Note: the PDK is modified. The flow below ran on IHP SG13G2 with a modified .lib file, in which the cells' delays, pin capacitances and power were randomly rescaled. The results are therefore not those of the original IHP SG13G2. The other PDK files (.lef, .gds, wire RC) are unchanged.

--- config.mk ---
export PLATFORM = ihp-sg13g2
export DESIGN_NAME = instr_fetch_ctrl_flat
export DESIGN_NICKNAME = d
export VERILOG_FILES = /design/src/rtl/cpu_pkg.sv /design/src/rtl/instr_fetch_ctrl_if.sv /design/src/rtl/fetch_fifo.sv /design/src/rtl/instr_fetch_ctrl.sv /design/src/flat_wrapper.sv
export SDC_FILE = /design/constraint.sdc
export NUM_CORES = 1
export LEC_CHECK = 0
export ABC_CLOCK_PERIOD_IN_PS = 2300
export BUFFER_PORTS_ARGS = -buffer_cell sg13g2_buf_2
export CORE_MARGIN = 22
export CORE_UTILIZATION = 35
export DETAILED_ROUTE_END_ITERATION = 6
export GPL_TIMING_DRIVEN = 0
export HOLD_SLACK_MARGIN = 0.06
export LIB_FILES = /design/modified/sg13g2_stdcell_typ_1p20V_25C.lib
export PLACE_DENSITY = 0.51
export SETUP_SLACK_MARGIN = 0.15
export SYNTH_ARGS = -nofsm -noshare
export SYNTH_HDL_FRONTEND = slang
export SYNTH_SLANG_ARGS = --single-unit
--- constraint.sdc ---
create_clock -name clk -period 2.3 [get_ports clk]
set_input_delay 0.69 -clock clk [delete_from_list [all_inputs] [get_ports clk]]
set_output_delay 0.69 -clock clk [all_outputs]
set_load 0.02 [all_outputs]
--- src/rtl/cpu_pkg.sv ---
// cpu_pkg: shared widths, PC command encodings, fetch FSM states and FIFO entry type
package cpu_pkg;
    localparam int ADDR_W = 16;
    localparam int INSTR_W = 16;
    localparam logic [1:0] PC_CMD_HOLD = 2'b00;
    localparam logic [1:0] PC_CMD_INC = 2'b01;
    localparam logic [1:0] PC_CMD_LOAD = 2'b10;
    localparam logic [1:0] PC_CMD_CLR = 2'b11;
    typedef enum logic [2:0] {FS_INIT, FS_SETTLE, FS_REQ, FS_WAIT, FS_STALL} fetch_state_t;
    typedef struct packed {
        logic [ADDR_W-1:0] pc;
        logic [INSTR_W-1:0] data;
    } fetch_entry_t;
endpackage

--- src/rtl/instr_fetch_ctrl_if.sv ---
// instr_fetch_ctrl_if: instruction-memory read bus and decode-side instruction stream
interface instr_fetch_ctrl_if;
    import cpu_pkg::*;
    logic imem_req;
    logic [ADDR_W-1:0] imem_addr;
    logic imem_gnt;
    logic imem_rvalid;
    logic [INSTR_W-1:0] imem_rdata;
    logic ir_valid;
    logic [INSTR_W-1:0] ir_data;
    logic [ADDR_W-1:0] ir_pc;
    logic ir_ready;
    modport master (
        output imem_req, imem_addr, ir_valid, ir_data, ir_pc,
        input imem_gnt, imem_rvalid, imem_rdata, ir_ready
    );
    modport slave (
        input imem_req, imem_addr, ir_valid, ir_data, ir_pc,
        output imem_gnt, imem_rvalid, imem_rdata, ir_ready
    );
endinterface

--- src/rtl/fetch_fifo.sv ---
// fetch_fifo: show-ahead prefetch FIFO with registered head, same-cycle push/pop and flush
module fetch_fifo
    import cpu_pkg::*;
#(
    parameter int DEPTH = 4,
    localparam int AW = $clog2(DEPTH)
) (
    input  logic clk,
    input  logic rst_n,
    input  logic push,
    input  logic pop,
    input  logic flush,
    input  logic [ADDR_W-1:0] in_pc,
    input  logic [INSTR_W-1:0] in_data,
    output logic [AW:0] count,
    output logic head_valid,
    output logic [INSTR_W-1:0] head_data,
    output logic [ADDR_W-1:0] head_pc
);
    localparam logic [AW:0] FULL = (AW+1)'(DEPTH);
    fetch_entry_t mem [DEPTH];
    fetch_entry_t head, head_nxt, in_e;
    logic [AW-1:0] rd_ptr, wr_ptr, rd_nxt;
    logic [AW:0] cnt_nxt;
    logic do_push, do_pop;
    always_comb begin
        in_e = '{pc: in_pc, data: in_data};
        do_pop = pop & (count != '0) & ~flush;
        do_push = push & ~flush & ((count != FULL) | do_pop);
        rd_nxt = rd_ptr + AW'(do_pop);
        cnt_nxt = count + (AW+1)'(do_push) - (AW+1)'(do_pop);
        // the new head bypasses storage when it is the word being written this cycle
        head_nxt = (do_push && wr_ptr == rd_nxt) ? in_e : mem[rd_nxt];
    end
    always_ff @(posedge clk)
        if (do_push) mem[wr_ptr] <= in_e;
    always_ff @(posedge clk or negedge rst_n)
        if (!rst_n) begin
            rd_ptr <= '0;
            wr_ptr <= '0;
            count <= '0;
            head_valid <= 1'b0;
            head <= '0;
        end else if (flush) begin
            rd_ptr <= '0;
            wr_ptr <= '0;
            count <= '0;
            head_valid <= 1'b0;
        end else begin
            rd_ptr <= rd_nxt;
            wr_ptr <= wr_ptr + AW'(do_push);
            count <= cnt_nxt;
            head_valid <= cnt_nxt != '0;
            if (cnt_nxt != '0) head <= head_nxt;
        end
    assign head_data = head.data;
    assign head_pc = head.pc;
endmodule

--- src/rtl/instr_fetch_ctrl.sv ---
// instr_fetch_ctrl: drives the PC command port and fetches words over req/gnt/rvalid into a prefetch FIFO
module instr_fetch_ctrl
    import cpu_pkg::*;
#(
    parameter int FIFO_DEPTH = 4
) (
    input  logic clk,
    input  logic rst_n,
    output logic [1:0] pc_cmd,
    output logic [ADDR_W-1:0] pc_target,
    input  logic [ADDR_W-1:0] pc_addr,
    input  logic redirect_valid,
    input  logic [ADDR_W-1:0] redirect_addr,
    input  logic restart,
    instr_fetch_ctrl_if.master bus
);
    localparam int AW = $clog2(FIFO_DEPTH);
    localparam logic [AW:0] FULL = (AW+1)'(FIFO_DEPTH);
    fetch_state_t state, state_nxt;
    logic outstanding, drop, out_nxt, drop_nxt;
    logic flush, push, pop, req, gnt_ok;
    logic [1:0] cmd;
    logic [AW:0] count, cnt_after;
    logic [ADDR_W-1:0] req_addr;
    always_comb begin
        flush = restart | redirect_valid;
        pop = bus.ir_valid & bus.ir_ready & ~flush;
        push = (state == FS_WAIT) & bus.imem_rvalid & ~drop & ~flush;
        cnt_after = count + (AW+1)'(push) - (AW+1)'(pop);
        // a dropped response must come back before a new request may be granted
        req = (state == FS_REQ) & ~drop & ~flush;
        gnt_ok = req & bus.imem_gnt;
        cmd = restart ? PC_CMD_CLR : redirect_valid ? PC_CMD_LOAD :
              (state == FS_INIT) ? PC_CMD_CLR : gnt_ok ? PC_CMD_INC : PC_CMD_HOLD;
        out_nxt = ~flush & (gnt_ok | (outstanding & ~bus.imem_rvalid));
        drop_nxt = (drop | (flush & outstanding)) & ~bus.imem_rvalid;
        state_nxt = state;
        if (flush) state_nxt = FS_SETTLE;
        else
            case (state)
                FS_INIT: state_nxt = FS_SETTLE;
                FS_SETTLE: state_nxt = (count < FULL) ? FS_REQ : FS_STALL;
                FS_REQ: state_nxt = gnt_ok ? FS_WAIT : FS_REQ;
                FS_WAIT: state_nxt = !bus.imem_rvalid ? FS_WAIT : (cnt_after < FULL) ? FS_REQ : FS_STALL;
                FS_STALL: state_nxt = pop ? FS_REQ : FS_STALL;
                default: state_nxt = FS_INIT;
            endcase
    end
    always_ff @(posedge clk or negedge rst_n)
        if (!rst_n) begin
            state <= FS_INIT;
            outstanding <= 1'b0;
            drop <= 1'b0;
            req_addr <= '0;
        end else begin
            state <= state_nxt;
            outstanding <= out_nxt;
            drop <= drop_nxt;
            if (gnt_ok) req_addr <= pc_addr;
        end
    // the PC has no reset of its own, so nothing reaches it while we are held in reset
    assign pc_cmd = rst_n ? cmd : PC_CMD_HOLD;
    assign pc_target = (rst_n & ~restart & redirect_valid) ? redirect_addr : '0;
    assign bus.imem_req = req;
    assign bus.imem_addr = req ? pc_addr : '0;
    fetch_fifo #(.DEPTH(FIFO_DEPTH)) u_fifo (
        .clk(clk),
        .rst_n(rst_n),
        .push(push),
        .pop(pop),
        .flush(flush),
        .in_pc(req_addr),
        .in_data(bus.imem_rdata),
        .count(count),
        .head_valid(bus.ir_valid),
        .head_data(bus.ir_data),
        .head_pc(bus.ir_pc)
    );
endmodule

--- src/flat_wrapper.sv ---
// flat-port wrapper written by rule: the top's interface ports become plain ports
module instr_fetch_ctrl_flat import cpu_pkg::*;
#(
    parameter int FIFO_DEPTH = 4
)
  (clk, rst_n, pc_cmd, pc_target, pc_addr, redirect_valid, redirect_addr, restart, bus_imem_req, bus_imem_addr, bus_ir_valid, bus_ir_data, bus_ir_pc, bus_imem_gnt, bus_imem_rvalid, bus_imem_rdata, bus_ir_ready);
  instr_fetch_ctrl_if bus_i ();
  input  logic clk;
  input  logic rst_n;
  output logic [1:0] pc_cmd;
  output logic [ADDR_W-1:0] pc_target;
  input  logic [ADDR_W-1:0] pc_addr;
  input  logic redirect_valid;
  input  logic [ADDR_W-1:0] redirect_addr;
  input  logic restart;
  output wire logic [$bits(bus_i.imem_req)-1:0] bus_imem_req;
  output wire logic [$bits(bus_i.imem_addr)-1:0] bus_imem_addr;
  output wire logic [$bits(bus_i.ir_valid)-1:0] bus_ir_valid;
  output wire logic [$bits(bus_i.ir_data)-1:0] bus_ir_data;
  output wire logic [$bits(bus_i.ir_pc)-1:0] bus_ir_pc;
  input wire logic [$bits(bus_i.imem_gnt)-1:0] bus_imem_gnt;
  input wire logic [$bits(bus_i.imem_rvalid)-1:0] bus_imem_rvalid;
  input wire logic [$bits(bus_i.imem_rdata)-1:0] bus_imem_rdata;
  input wire logic [$bits(bus_i.ir_ready)-1:0] bus_ir_ready;
  assign bus_imem_req = bus_i.imem_req;
  assign bus_imem_addr = bus_i.imem_addr;
  assign bus_ir_valid = bus_i.ir_valid;
  assign bus_ir_data = bus_i.ir_data;
  assign bus_ir_pc = bus_i.ir_pc;
  assign bus_i.imem_gnt = bus_imem_gnt;
  assign bus_i.imem_rvalid = bus_imem_rvalid;
  assign bus_i.imem_rdata = bus_imem_rdata;
  assign bus_i.ir_ready = bus_ir_ready;
  instr_fetch_ctrl #(.FIFO_DEPTH(FIFO_DEPTH)) u_core (.clk(clk), .rst_n(rst_n), .pc_cmd(pc_cmd), .pc_target(pc_target), .pc_addr(pc_addr), .redirect_valid(redirect_valid), .redirect_addr(redirect_addr), .restart(restart), .bus(bus_i));
endmodule
--- ihp-sg13g2_excerpts/config.mk ---
# From ihp-sg13g2/config.mk (excerpt)
# A value set with ?= is a default, which the design's own settings replace.
export DONT_USE_CELLS += \
sg13g2_lgcp_1 \
sg13g2_sighold \
sg13g2_slgcp_1 \
sg13g2_dfrbp_2
export IO_PLACER_V ?= Metal2
export IO_PLACER_H ?= Metal3
export CORE_MARGIN ?= 17.5
export PLACE_DENSITY ?= 0.65
export MIN_ROUTING_LAYER    ?= Metal2
export MAX_ROUTING_LAYER    ?= Metal5
--- ihp-sg13g2_excerpts/tech.lef ---
# From ihp-sg13g2/lef/sg13g2_tech.lef (excerpt)
LAYER Metal2
  TYPE ROUTING ;
  DIRECTION VERTICAL ;
  PITCH 0.48 ;
  WIDTH 0.20 ;
END Metal2
LAYER Metal3
  TYPE ROUTING ;
  DIRECTION HORIZONTAL ;
  PITCH 0.42 ;
  WIDTH 0.20 ;
END Metal3
LAYER Metal4
  TYPE ROUTING ;
  DIRECTION VERTICAL ;
  PITCH 0.48 ;
  WIDTH 0.20 ;
END Metal4
LAYER Metal5
  TYPE ROUTING ;
  DIRECTION HORIZONTAL ;
  PITCH 0.42 ;
  WIDTH 0.20 ;
END Metal5
# From ihp-sg13g2/lef/sg13g2_stdcell.lef (excerpt)
SITE CoreSite
  CLASS CORE ;
  SIZE 0.48 BY 3.78 ;
END CoreSite
--- ihp-sg13g2_excerpts/setRC.tcl ---
# From ihp-sg13g2/setRC.tcl (excerpt)
# Resistance in kohm and capacitance in pF, per um of wire. Final timing uses extracted values instead.
set_layer_rc -layer Metal2 -resistance 2.53519E-03 -capacitance 1.69121E-04
set_layer_rc -layer Metal3 -resistance 1.54329E-03 -capacitance 1.82832E-04
set_layer_rc -layer Metal4 -resistance 6.31424E-04 -capacitance 1.66454E-04
set_layer_rc -layer Metal5 -resistance 6.84051E-04 -capacitance 8.57431E-05
set_wire_rc -signal -resistance 2.07259E-03 -capacitance 1.73072E-04
set_wire_rc -clock -resistance 2.48603E-03 -capacitance 1.44812E-04
--- ihp-sg13g2_excerpts/modified/cells.lib ---
/* Modified .lib (not the original IHP SG13G2 values) */
/* An excerpt, not the whole library; the values are the modified ones that the flow read. It holds,
   for a selection of cell families, the type with the most total area after synthesis. It also
   covers part of the worst setup path after synthesis. Some of that path's arcs have their delay
   table, with only the index points near the path's slews and loads. Further tables are examples,
   with their first few index points only. Everything else is left out. */
/* /design/modified/sg13g2_stdcell_typ_1p20V_25C.lib (modified) */
library (sg13g2_stdcell_typ_1p20V_25C) {
  delay_model : table_lookup;
  capacitive_load_unit (1,pf);
  leakage_power_unit : "1pW";
  time_unit : "1ns";
  voltage_unit : "1V";
  nom_voltage : 1.2;
  power_lut_template (POWER_7x7ds1) {
    variable_1 : input_transition_time;
    variable_2 : total_output_net_capacitance;
  }
  lu_table_template (TIMING_DELAY_7x7ds1) {
    variable_1 : input_net_transition;
    variable_2 : total_output_net_capacitance;
  }
  power_lut_template (passive_POWER_7x1ds1) {
    variable_1 : input_transition_time;
  }
  cell (sg13g2_a21oi_1) {
    area : 9.072;
    pin (Y) {
      direction : "output";
      function : "!((A1*A2)+B1)";
      timing () {
        related_pin : "A1";
        timing_sense : negative_unate;
        timing_type : combinational;
        cell_rise (TIMING_DELAY_7x7ds1) {
          index_1 ("0.0966, 0.174");
          index_2 ("0.001, 0.0234, 0.039");
          values ( \
            "0.0784596, 0.228055, 0.325749", \
            "0.0936755, 0.257528, 0.356465" \
          );
        }
      }
    }
    pin (A1) {
      direction : "input";
      capacitance : 0.00325503;
    }
    pin (A2) {
      direction : "input";
      capacitance : 0.00329345;
    }
    pin (B1) {
      direction : "input";
      capacitance : 0.00310855;
    }
  }
  cell (sg13g2_a221oi_1) {
    area : 14.5152;
    cell_leakage_power : 232.048;
    pin (Y) {
      direction : "output";
      function : "!((A1*A2)+(B1*B2)+C1)";
      internal_power () {
        related_pin : "C1";
        rise_power (POWER_7x7ds1) {
          index_1 ("0.0186, 0.0966, 0.174");
          index_2 ("0.001, 0.0234");
          values ( \
            "0.0067155, 0.00727856", \
            "0.00645731, 0.00684792", \
            "0.00669986, 0.00685684" \
          );
        }
      }
    }
    pin (A1) {
      direction : "input";
      capacitance : 0.00320387;
    }
    pin (A2) {
      direction : "input";
      capacitance : 0.00324267;
    }
    pin (B1) {
      direction : "input";
      capacitance : 0.00315849;
    }
    pin (B2) {
      direction : "input";
      capacitance : 0.00326224;
    }
    pin (C1) {
      direction : "input";
      capacitance : 0.00308437;
    }
  }
  cell (sg13g2_and2_1) {
    area : 9.072;
    cell_leakage_power : 301.366;
    pin (X) {
      direction : "output";
      function : "(A*B)";
      timing () {
        related_pin : "A";
        timing_sense : positive_unate;
        timing_type : combinational;
        cell_rise (TIMING_DELAY_7x7ds1) {
          index_1 ("0.0186, 0.0966, 0.174");
          index_2 ("0.001, 0.0234, 0.039");
          values ( \
            "0.0543639, 0.110767, 0.146604", \
            "0.0807595, 0.137961, 0.173735", \
            "0.098081, 0.15596, 0.191919" \
          );
        }
      }
    }
    pin (A) {
      direction : "input";
      capacitance : 0.00274596;
    }
    pin (B) {
      direction : "input";
      capacitance : 0.00273901;
    }
  }
  cell (sg13g2_buf_1) {
    area : 7.2576;
    cell_leakage_power : 155.547;
    pin (X) {
      direction : "output";
      function : "A";
    }
    pin (A) {
      direction : "input";
      capacitance : 0.002535;
    }
  }
  cell (sg13g2_buf_2) {
    area : 9.072;
    pin (X) {
      direction : "output";
      function : "A";
      timing () {
        related_pin : "A";
        timing_sense : positive_unate;
        timing_type : combinational;
        cell_fall (TIMING_DELAY_7x7ds1) {
          index_1 ("0.0186, 0.0966, 0.174");
          index_2 ("0.001, 0.0468, 0.078");
          values ( \
            "0.0622687, 0.125019, 0.16086", \
            "0.0992753, 0.163352, 0.199279", \
            "0.123606, 0.189625, 0.225709" \
          );
        }
      }
    }
    pin (A) {
      direction : "input";
      capacitance : 0.00293357;
    }
  }
  cell (sg13g2_dfrbpq_1) {
    area : 48.9888;
    cell_leakage_power : 878.088;
    pin (Q) {
      direction : "output";
      function : "IQ";
      timing () {
        related_pin : "CLK";
        timing_sense : non_unate;
        timing_type : rising_edge;
        cell_rise (TIMING_DELAY_7x7ds1) {
          index_1 ("0.0186, 0.0966, 0.174");
          index_2 ("0.001, 0.0234");
          values ( \
            "0.090661, 0.128502", \
            "0.112452, 0.150627", \
            "0.12734, 0.165445" \
          );
        }
      }
    }
    pin (CLK) {
      direction : "input";
      capacitance : 0.00279738;
      internal_power () {
        rise_power (passive_POWER_7x1ds1) {
          index_1 ("0.0186, 0.0966, 0.174");
          values ( \
            "0.0190005, 0.0183361, 0.0183815" \
          );
        }
      }
    }
    pin (D) {
      direction : "input";
      capacitance : 0.00143382;
    }
    pin (RESET_B) {
      direction : "input";
      capacitance : 0.00513753;
    }
    ff (IQ,IQN) {
      clear : "RESET_B'";
      clocked_on : "CLK";
      next_state : "D";
    }
  }
  cell (sg13g2_inv_1) {
    area : 5.4432;
    cell_leakage_power : 100.805;
    pin (Y) {
      direction : "output";
      function : "!(A)";
      timing () {
        related_pin : "A";
        timing_sense : negative_unate;
        timing_type : combinational;
        cell_rise (TIMING_DELAY_7x7ds1) {
          index_1 ("0.0186, 0.0966, 0.174");
          index_2 ("0.001, 0.0234, 0.039");
          values ( \
            "0.0180969, 0.0747093, 0.112761", \
            "0.0350534, 0.112094, 0.151661", \
            "0.0435242, 0.141706, 0.185889" \
          );
        }
      }
    }
    pin (A) {
      direction : "input";
      capacitance : 0.00421515;
    }
  }
  cell (sg13g2_mux2_1) {
    area : 18.144;
    cell_leakage_power : 298.07;
    pin (X) {
      direction : "output";
      function : "(!S*A0)+(S*A1)";
      timing () {
        related_pin : "A0";
        timing_sense : positive_unate;
        timing_type : combinational;
        cell_rise (TIMING_DELAY_7x7ds1) {
          index_1 ("0.0186, 0.0966");
          index_2 ("0.001, 0.0234");
          values ( \
            "0.0730967, 0.138437", \
            "0.105955, 0.171603" \
          );
        }
      }
      internal_power () {
        related_pin : "S";
        rise_power (POWER_7x7ds1) {
          index_1 ("0.0186, 0.0966, 0.174");
          index_2 ("0.001, 0.0234, 0.039");
          values ( \
            "0.0114367, 0.0119163, 0.0119509", \
            "0.0113216, 0.0117769, 0.0118505", \
            "0.0112823, 0.0116484, 0.011726" \
          );
        }
      }
    }
    pin (A0) {
      direction : "input";
      capacitance : 0.00369813;
    }
    pin (A1) {
      direction : "input";
      capacitance : 0.00383653;
    }
    pin (S) {
      direction : "input";
      capacitance : 0.00671691;
    }
  }
  cell (sg13g2_nand2_1) {
    area : 7.2576;
    pin (Y) {
      direction : "output";
      function : "!(A*B)";
      timing () {
        related_pin : "B";
        timing_sense : negative_unate;
        timing_type : combinational;
        cell_fall (TIMING_DELAY_7x7ds1) {
          index_1 ("0.0186, 0.0966, 0.174");
          index_2 ("0.001, 0.0234");
          values ( \
            "0.032256, 0.117921", \
            "0.0549188, 0.151855", \
            "0.0680535, 0.18065" \
          );
        }
      }
    }
    pin (A) {
      direction : "input";
      capacitance : 0.00305909;
    }
    pin (B) {
      direction : "input";
      capacitance : 0.00315681;
    }
  }
  cell (sg13g2_nand2b_1) {
    area : 9.072;
    cell_leakage_power : 171.062;
    pin (Y) {
      direction : "output";
      function : "!(!A_N*B)";
    }
    pin (A_N) {
      direction : "input";
      capacitance : 0.00237671;
    }
    pin (B) {
      direction : "input";
      capacitance : 0.00320689;
    }
  }
  cell (sg13g2_nor3_1) {
    area : 9.072;
    cell_leakage_power : 168.299;
    pin (Y) {
      direction : "output";
      function : "!(A+B+C)";
    }
    pin (A) {
      direction : "input";
      capacitance : 0.00316153;
    }
    pin (B) {
      direction : "input";
      capacitance : 0.00317337;
    }
    pin (C) {
      direction : "input";
      capacitance : 0.0030437;
    }
  }
  cell (sg13g2_nor4_1) {
    area : 10.8864;
    pin (Y) {
      direction : "output";
      function : "!(A+B+C+D)";
      timing () {
        related_pin : "D";
        timing_sense : negative_unate;
        timing_type : combinational;
        cell_rise (TIMING_DELAY_7x7ds1) {
          index_1 ("0.0186, 0.0966");
          index_2 ("0.001, 0.0234, 0.039");
          values ( \
            "0.0534618, 0.255513, 0.393069", \
            "0.0718053, 0.27462, 0.412819" \
          );
        }
      }
    }
    pin (A) {
      direction : "input";
      capacitance : 0.00313609;
    }
    pin (B) {
      direction : "input";
      capacitance : 0.00315315;
    }
    pin (C) {
      direction : "input";
      capacitance : 0.00312095;
    }
    pin (D) {
      direction : "input";
      capacitance : 0.00297422;
    }
  }
  cell (sg13g2_o21ai_1) {
    area : 9.072;
    cell_leakage_power : 192.493;
    pin (Y) {
      direction : "output";
      function : "!((A1+A2)*B1)";
      timing () {
        related_pin : "A1";
        timing_sense : negative_unate;
        timing_type : combinational;
        cell_rise (TIMING_DELAY_7x7ds1) {
          index_1 ("0.0186, 0.0966, 0.174");
          index_2 ("0.001, 0.0234, 0.039");
          values ( \
            "0.0507995, 0.169957, 0.251548", \
            "0.0724647, 0.194584, 0.276391", \
            "0.0865518, 0.215661, 0.297767" \
          );
        }
      }
    }
    pin (A1) {
      direction : "input";
      capacitance : 0.00370871;
    }
    pin (A2) {
      direction : "input";
      capacitance : 0.00367466;
    }
    pin (B1) {
      direction : "input";
      capacitance : 0.00353059;
    }
  }
  cell (sg13g2_or2_1) {
    area : 9.072;
    pin (X) {
      direction : "output";
      function : "(A+B)";
      timing () {
        related_pin : "A";
        timing_sense : positive_unate;
        timing_type : combinational;
        cell_fall (TIMING_DELAY_7x7ds1) {
          index_1 ("0.0186, 0.0966");
          index_2 ("0.001, 0.0234, 0.039");
          values ( \
            "0.055637, 0.0944256, 0.116042", \
            "0.0732528, 0.112535, 0.134171" \
          );
        }
      }
    }
    pin (A) {
      direction : "input";
      capacitance : 0.00318469;
    }
    pin (B) {
      direction : "input";
      capacitance : 0.00296328;
    }
  }
  cell (sg13g2_or3_1) {
    area : 12.7008;
    cell_leakage_power : 160.938;
    pin (X) {
      direction : "output";
      function : "(A+B+C)";
    }
    pin (A) {
      direction : "input";
      capacitance : 0.00334656;
    }
    pin (B) {
      direction : "input";
      capacitance : 0.00326064;
    }
    pin (C) {
      direction : "input";
      capacitance : 0.00309997;
    }
  }
  cell (sg13g2_tiehi) {
    area : 7.2576;
    cell_leakage_power : 80.7119;
    pin (L_HI) {
      direction : "output";
      function : "1";
    }
  }
  cell (sg13g2_xnor2_1) {
    area : 14.5152;
    cell_leakage_power : 418.749;
    pin (Y) {
      direction : "output";
      function : "!(A^B)";
      timing () {
        related_pin : "A";
        timing_sense : non_unate;
        timing_type : combinational;
        cell_rise (TIMING_DELAY_7x7ds1) {
          index_1 ("0.0186, 0.0966");
          index_2 ("0.001, 0.0234");
          values ( \
            "0.0495005, 0.169638", \
            "0.0745634, 0.198911" \
          );
        }
      }
    }
    pin (A) {
      direction : "input";
      capacitance : 0.00826403;
    }
    pin (B) {
      direction : "input";
      capacitance : 0.00747982;
    }
  }
}
(results with the modified .lib)
# After elaboration in Yosys (flattened, before gate mapping)
# Memory sizes are Yosys's and may differ from the RTL's. A register that Yosys moved wholly into a read port is not among the register bits.
# Index checks and enable logic that the tools add are counted.
# W data, S select, Z words.
classes:
  addsub: 6
  mul: 0
  div_mod_pow: 0
  order_cmp: 2
  eq_ne: 5
  n_shift: 0
  mux: 20
  bitwise: 26
  n_reduce_logical: 5
op_table:
  columns: ["cell", "n"]
  rows:
  - ["$mux W16", 2]
  - ["$and A1 B1 Y1", 18]
  - ["$mux W3", 6]
  - ["$pmux W3 S5", 1]
  - ["$mux W2", 6]
  - ["$add A3 B1 Y3", 2]
  - ["$eq A3 B2 Y1 const B", 2]
  - ["$lt A3 B3 Y1 const B", 2]
  - ["$reduce_bool A3 Y1", 2]
  - ["$sub A3 B1 Y3", 2]
  - ["$mux W1", 5]
  - ["$add A2 B1 Y2", 2]
  - ["$not A1 Y1", 4]
  - ["$or A1 B1 Y1", 4]
  - ["$eq A3 B1 Y1 const B", 1]
  - ["$eq A3 B3 Y1 const B", 1]
  - ["$logic_not A3 Y1", 1]
  - ["$ne A3 B3 Y1 const B", 1]
  - ["$reduce_and A2 Y1", 1]
  - ["$logic_not A1 Y1", 1]
word_totals:
  ff_bits: 29
  latch_bits: 0
  ramBits: 128
  mem_bits_ro: 0
  in_bits: 55
  output_inout_bits: 68
  elab_cells: 73
  n_memories: 1
mem_list:
  columns: ["name", "words", "word_bits", "rd", "rd_clocked_by_memory_dff", "wr", "line", "rtl"]
  rows:
  - ["u_core.u_fifo.mem", 4, 32, 1, 1, 1, "fetch_fifo.sv:21", "fetch_entry_t mem [DEPTH];"]

# Depth between registers and ports, before layout
depth:
  ltp_word: 11
  depth_mapped: 12
  depth_no_buf: 8

# Hierarchy
# A second synthesis with hierarchy kept.
hier_totals:
  cells_unflattened: 879
  hier_area_um2: 17529.5
modules_own_cells:
  columns: ["module", "n_inst", "cells_per_inst", "area_per_inst_um2"]
  rows:
  - ["fetch_fifo", 1, 754, 15350.4]
  - ["instr_fetch_ctrl", 1, 125, 2179.1]

# Worst setup path after synthesis
# No wires, ideal clock.
synth_path:
  path_type: "input to output"
  startpoint: "input redirect_valid"
  endpoint: "output pc_cmd[0]"
  arrival_ns: 1.639
  setup_slack_ns: -0.029
  stages: 8
  n_path_buf: 4
  path_cell_list: "or2_1 buf_1 nor4_1 buf_2 nand2_1 buf_2 buf_2 a21oi_1"
synth_between:
  elab_chain_cells: 9
synth_lines:
  columns: ["element", "line", "rtl"]
  rows:
  - ["from (decl)", "flat_wrapper.sv:13", "input logic redirect_valid;"]
  - ["$or A1 B1 Y1", "instr_fetch_ctrl.sv:26", "flush = restart | redirect_valid;"]
  - ["$not A1 Y1 (no line)", null, null]
  - ["$and A1 B1 Y1", "instr_fetch_ctrl.sv:31", "req = (state == FS_REQ) & ~drop & ~flush;"]
  - ["$and A1 B1 Y1", "instr_fetch_ctrl.sv:32", "gnt_ok = req & bus.imem_gnt;"]
  - ["$mux W1", "instr_fetch_ctrl.sv:34", "(state == FS_INIT) ? PC_CMD_CLR : gnt_ok ? PC_CMD_INC : PC_CMD_HOLD;"]
  - ["$mux W2", "instr_fetch_ctrl.sv:34", null]
  - ["$mux W2 (*) (2 in series)", "instr_fetch_ctrl.sv:33", "cmd = restart ? PC_CMD_CLR : redirect_valid ? PC_CMD_LOAD :"]
  - ["$mux W2 (*)", "instr_fetch_ctrl.sv:62", "assign pc_cmd = rst_n ? cmd : PC_CMD_HOLD;"]
  - ["to (decl)", "flat_wrapper.sv:10", "output logic [1:0] pc_cmd;"]
# Mark *: on every way between the ends. The rest lies on a longest branch, timed or not.

# Worst setup path in the final report
layout_path:
  startpoint: "input restart"
  endpoint: "output pc_cmd[0]"
layout_between:
  elab_chain_cells: 9
layout_lines:
  columns: ["element", "line", "rtl"]
  rows:
  - ["from (decl)", "flat_wrapper.sv:15", "input logic restart;"]
  - ["$or A1 B1 Y1", "instr_fetch_ctrl.sv:26", null]
  - ["$not A1 Y1 (no line)", null, null]
  - ["$and A1 B1 Y1", "instr_fetch_ctrl.sv:31", null]
  - ["$and A1 B1 Y1", "instr_fetch_ctrl.sv:32", null]
  - ["$mux W1", "instr_fetch_ctrl.sv:34", null]
  - ["$mux W2", "instr_fetch_ctrl.sv:34", null]
  - ["$mux W2", "instr_fetch_ctrl.sv:33", null]
  - ["$mux W2 (*)", "instr_fetch_ctrl.sv:33", null]
  - ["$mux W2 (*)", "instr_fetch_ctrl.sv:62", null]
# Marks and branches as above.

# Use of the excerpt's cells after synthesis
synth_cells_by_type:
  columns: ["cell", "n", "area_um2"]
  rows:
  - ["dfrbpq_1", 189, 9258.9]
  - ["mux2_1", 147, 2667.2]
  - ["a221oi_1", 65, 943.5]
  - ["o21ai_1", 102, 925.3]
  - ["nor3_1", 70, 635.0]
  - ["and2_1", 67, 607.8]
  - ["buf_1", 72, 522.5]
  - ["a21oi_1", 44, 399.2]
  - ["inv_1", 72, 391.9]
  - ["buf_2", 20, 181.4]
  - ["nand2b_1", 8, 72.6]
  - ["xnor2_1", 5, 72.6]
  - ["nand2_1", 8, 58.1]
  - ["nor4_1", 4, 43.5]
  - ["or3_1", 3, 38.1]
  - ["or2_1", 4, 36.3]
  - ["tiehi", 1, 7.3]
  - ["other types (14)", 115, 1317.8]
  - ["total", 996, 18179.0]

# Cell delays on the worst setup path before layout
# No wires, ideal clock.
synth_path_start:
  path_type: "input to output"
  input_arrival_ns: 0.6900
synth_path_arcs:
  columns: ["cell", "arc", "edges", "in_slew_ns", "load_pF", "cell_delay_ns"]
  rows:
  - ["or2_1", "A->X", "fall->fall", 0.0000, 0.0025, 0.0540]
  - ["buf_1", "A->X", "fall->fall", 0.0158, 0.0181, 0.0955]
  - ["nor4_1", "D->Y", "fall->rise", 0.0656, 0.0030, 0.0824]
  - ["buf_2", "A->X", "rise->rise", 0.0880, 0.0254, 0.1298]
  - ["nand2_1", "B->Y", "rise->fall", 0.0655, 0.0029, 0.0537]
  - ["buf_2", "A->X", "fall->fall", 0.0314, 0.0628, 0.1497]
  - ["buf_2", "A->X", "fall->fall", 0.1077, 0.0564, 0.1782]
  - ["a21oi_1", "A1->Y", "fall->rise", 0.0988, 0.0200, 0.2061]
synth_capture:
  arrival_ns: 1.6394
  t_required_ns: 1.6100
  setup_slack_ns: -0.0294

(results with the modified .lib)
==> impl_results.md <==
- Relative slew slack: 84.5%
- Core ar.: 51600 sq um
- DRT Pass-1 Iters: 5
- WL per Instance: 34.1 um
- Placed cells: 1333
- Worst skew pair latency: 400 ps
- PwrDens: 596 nW/um^2
- Final Skew: roughly 11 ps
- Final Hold Vio Count: 0
- Worst Hold Class: reg -> reg
- Max Cap Viol: 0
- Netlist cell types: 31
- # Taps: 0
- H-tree depth: 5
- Port buffer count: 122
- Routed via count: 8809
- CTS tree: done
- Slew @ Worst Pin: 390 ps
- Synth warn: 1
- # rows: 60
- Synth-to-layout area growth: 28.3%
- Critical path's largest stage delay: between 100 and 150 ps
- First-pass GRT wire length: 70.1 mm
- Peak VDD IR: 7360 uV
- CP startpoint kind: input pin
- DRC: 0
- Mapped cell area: 18200 sq um
- Critical Path End Type: primary output
- Synth Register Bits: roughly 190
- Final TNS setup: -482 ps
- Fin crit period: 2380 ps
- Io pins: between 100 and 150
- Max-slew violations: 0
- Non-filler instance count after layout: 1403
- Clock sink count: 189
- Vias in the first global route: 9105
- Die span in y: between 200 and 300 um
- Die ar.: 73900 sq um
- Pin count of the biggest net entering global routing: 17
- Die Wd: 272 um
- Starting density of the core: roughly a third
- CTS root buffer: buf_8
- Layout Nets: 1457
- Critical-path top delay cell: buf_2
- Crit path cell chain: buf_16, or2_1, buf_8, nor4_2, buf_2, buf_8, nand2_2, buf_8, buf_16, buf_16, buf_16, a21oi_2, buf_8
- Mapped Cells: between 900 and 1000
- Final period utilization: 104%
- Endpoints failing setup: 9
- 1st-iter DRT viols: 491
- Placer Congestion: 0.540
- # hold bufs at CTS: 0
- Avg Inst Size Synth: 18.3 sq um
- Final HPWL DP: 37.1 mm
- Worst setup path class: in -> out
- Post-Place Setup Slack: -1090 ps
- TritonCTS Buffers: 49
- Critical Path RT: 1610 ps
- Gr ovfl total: 0
- Status: complete, but fails checks
- Detailed Route WL: 47.9 mm
- Fmax: 0.419 GHz
- Critical path arrival: 1690 ps
- CTS Buffer Depth: 3
- Fin worst setup slack: -84.3 ps
- Antenna Cells: 0
- GRT Total Usage: 8.47%
- RSZ-0062 raised after global routing: true
- Drt via density: between 6 and 7
- CTS clock-pin slew for the worst setup and hold paths: 30 ps
- Max-fanout violation count: 1
- Antenna Nets Post-Route: 0
- Post-synthesis sequential area ratio: between 50% and 60%
- CP Max Fanout: 2
- Share of post-route cells with drive strength above 1: between 10% and 20%
- Failing checks: max-fanout violations, negative setup slack
- LEAKAGE: between 2000 and 3000 nW
- Initial antenna violation count: 0
- Primary FF master, synth: dfrbpq_1
==> cell type report <==
class	instances	area [sq um]
plain buffers	110	1160
clock buffers	52	1530
fillers	3092	28300
inverters	72	397
multi-input cells	624	7500
flip-flops and latches	189	9260
tie cells	128	929
repair buffers	228	2550
==> cell families (layout without fill, tap and decap cells) <==
logic type / Yosys count / count (layout) / share of synthesized area, %
compound gates: 248 / 248 / 14.7
simple gates: 223 / 223 / 11.2
flops: 189 / 189 / 50.9
buf+inv: 182 / 462 / 7.96
mux: 147 / 147 / 14.7
xor+xnor: 6 / 6 / 0.479
other cells: 1 / 128 / 0.0399
==> through the flow <==
stage,power [mW],util [%],cell area (sq um),hold WS (ps)
2_1_floorplan,8.72,-,19100,178
3_3_place_gp,8.99,39.2,20200,188
3_5_place_dp,9.02,40.5,20900,190
4_1_cts,13.9,44.6,23000,197
5_1_grt,14.1,45.2,23300,216
6_report,13.9,45.2,23300,198
==> where the power goes <==
group	total (mW)	internal [mW]	switching, mW
combinational	0.761	0.442	0.319
sequential	8.24	8.14	0.0968
clock	4.90	3.79	1.10
total	13.9	12.4	1.52
==> repair_timing <==
item | CTS | global route
resized for setup | 51 | 27
endpoints found under the setup margin | 41 | 27
setup buffers | 15 | 3
pin swaps | 11 | 4
==> metal layers <==
metal	vias up	GRT usage (%)	wire length, um
Metal5	-	0.136	227
Metal4	10	0.259	2150
Metal3	330	14.1	22100
Metal2	4092	20.0	23300
Metal1	4377	-	-
==> final timing paths <==
kind | from | to | slack (ps) | depth (start not counted)
setup / recovery | restart | pc_cmd[0] | -80 | 13
max in group asynchronous | rst_n | u_core.u_fifo.head_pc[14] | 990 | 4
min in group asynchronous | rst_n | u_core.u_fifo.head_pc[11] | 630 | 2
setup reg to reg | u_core.u_fifo.rd_ptr[1] | u_core.u_fifo.head_pc[2] | 490 | 11
hold / removal | u_core.outstanding | u_core.outstanding | 200 | 2
hold reg to reg | u_core.outstanding | u_core.outstanding | 200 | 2
==> critical path, delay by kind of cell <==
kind                   cells  cell delay (ps)
buffers and inverters      9              720
AND/OR/NAND/NOR            3              200
AO/OA/AOI/OAI              1               80
==> cell usage in the layout, fill, tap and decap left out, types with 26 or more instances in the layout <==
cell type / instances
dfrbpq_1: 189
buf_1: 162
mux2_1: 147
tiehi: 128
buf_2: 124
o21ai_1: 102
inv_1: 71
buf_8: 70
nor3_1: 69
a221oi_1: 65
and2_1: 64
a21oi_1: 43
nor2b_1: 35
a22oi_1: 34
buf_16: 26
==> sequential cells by signal (all words and copies together) (netlist names) <==
| name | cells |
|---|---|
| u_core.u_fifo.mem | 128 |
| u_core.req_addr | 16 |
| u_core.u_fifo.head_data | 16 |
| u_core.u_fifo.head_pc | 16 |
| u_core.state | 3 |
| u_core.u_fifo.count | 3 |
| u_core.u_fifo.rd_ptr | 2 |
| u_core.u_fifo.wr_ptr | 2 |
| u_core.drop | 1 |
| u_core.outstanding | 1 |
| u_core.u_fifo.head_valid | 1 |
==> synthesized netlist by cell type (10+ instances only) <==
cell | count | area [sq um]
dfrbpq_1 | 189 | 9260
mux2_1 | 147 | 2670
o21ai_1 | 102 | 925
buf_1 | 72 | 523
inv_1 | 72 | 392
nor3_1 | 70 | 635
and2_1 | 67 | 608
a221oi_1 | 65 | 943
a21oi_1 | 44 | 399
nor2b_1 | 35 | 318
a22oi_1 | 34 | 369
buf_2 | 20 | 181
buf_8 | 10 | 236
nor2_1 | 10 | 72.6
No activity file was read; power rests on OpenSTA's default activity.
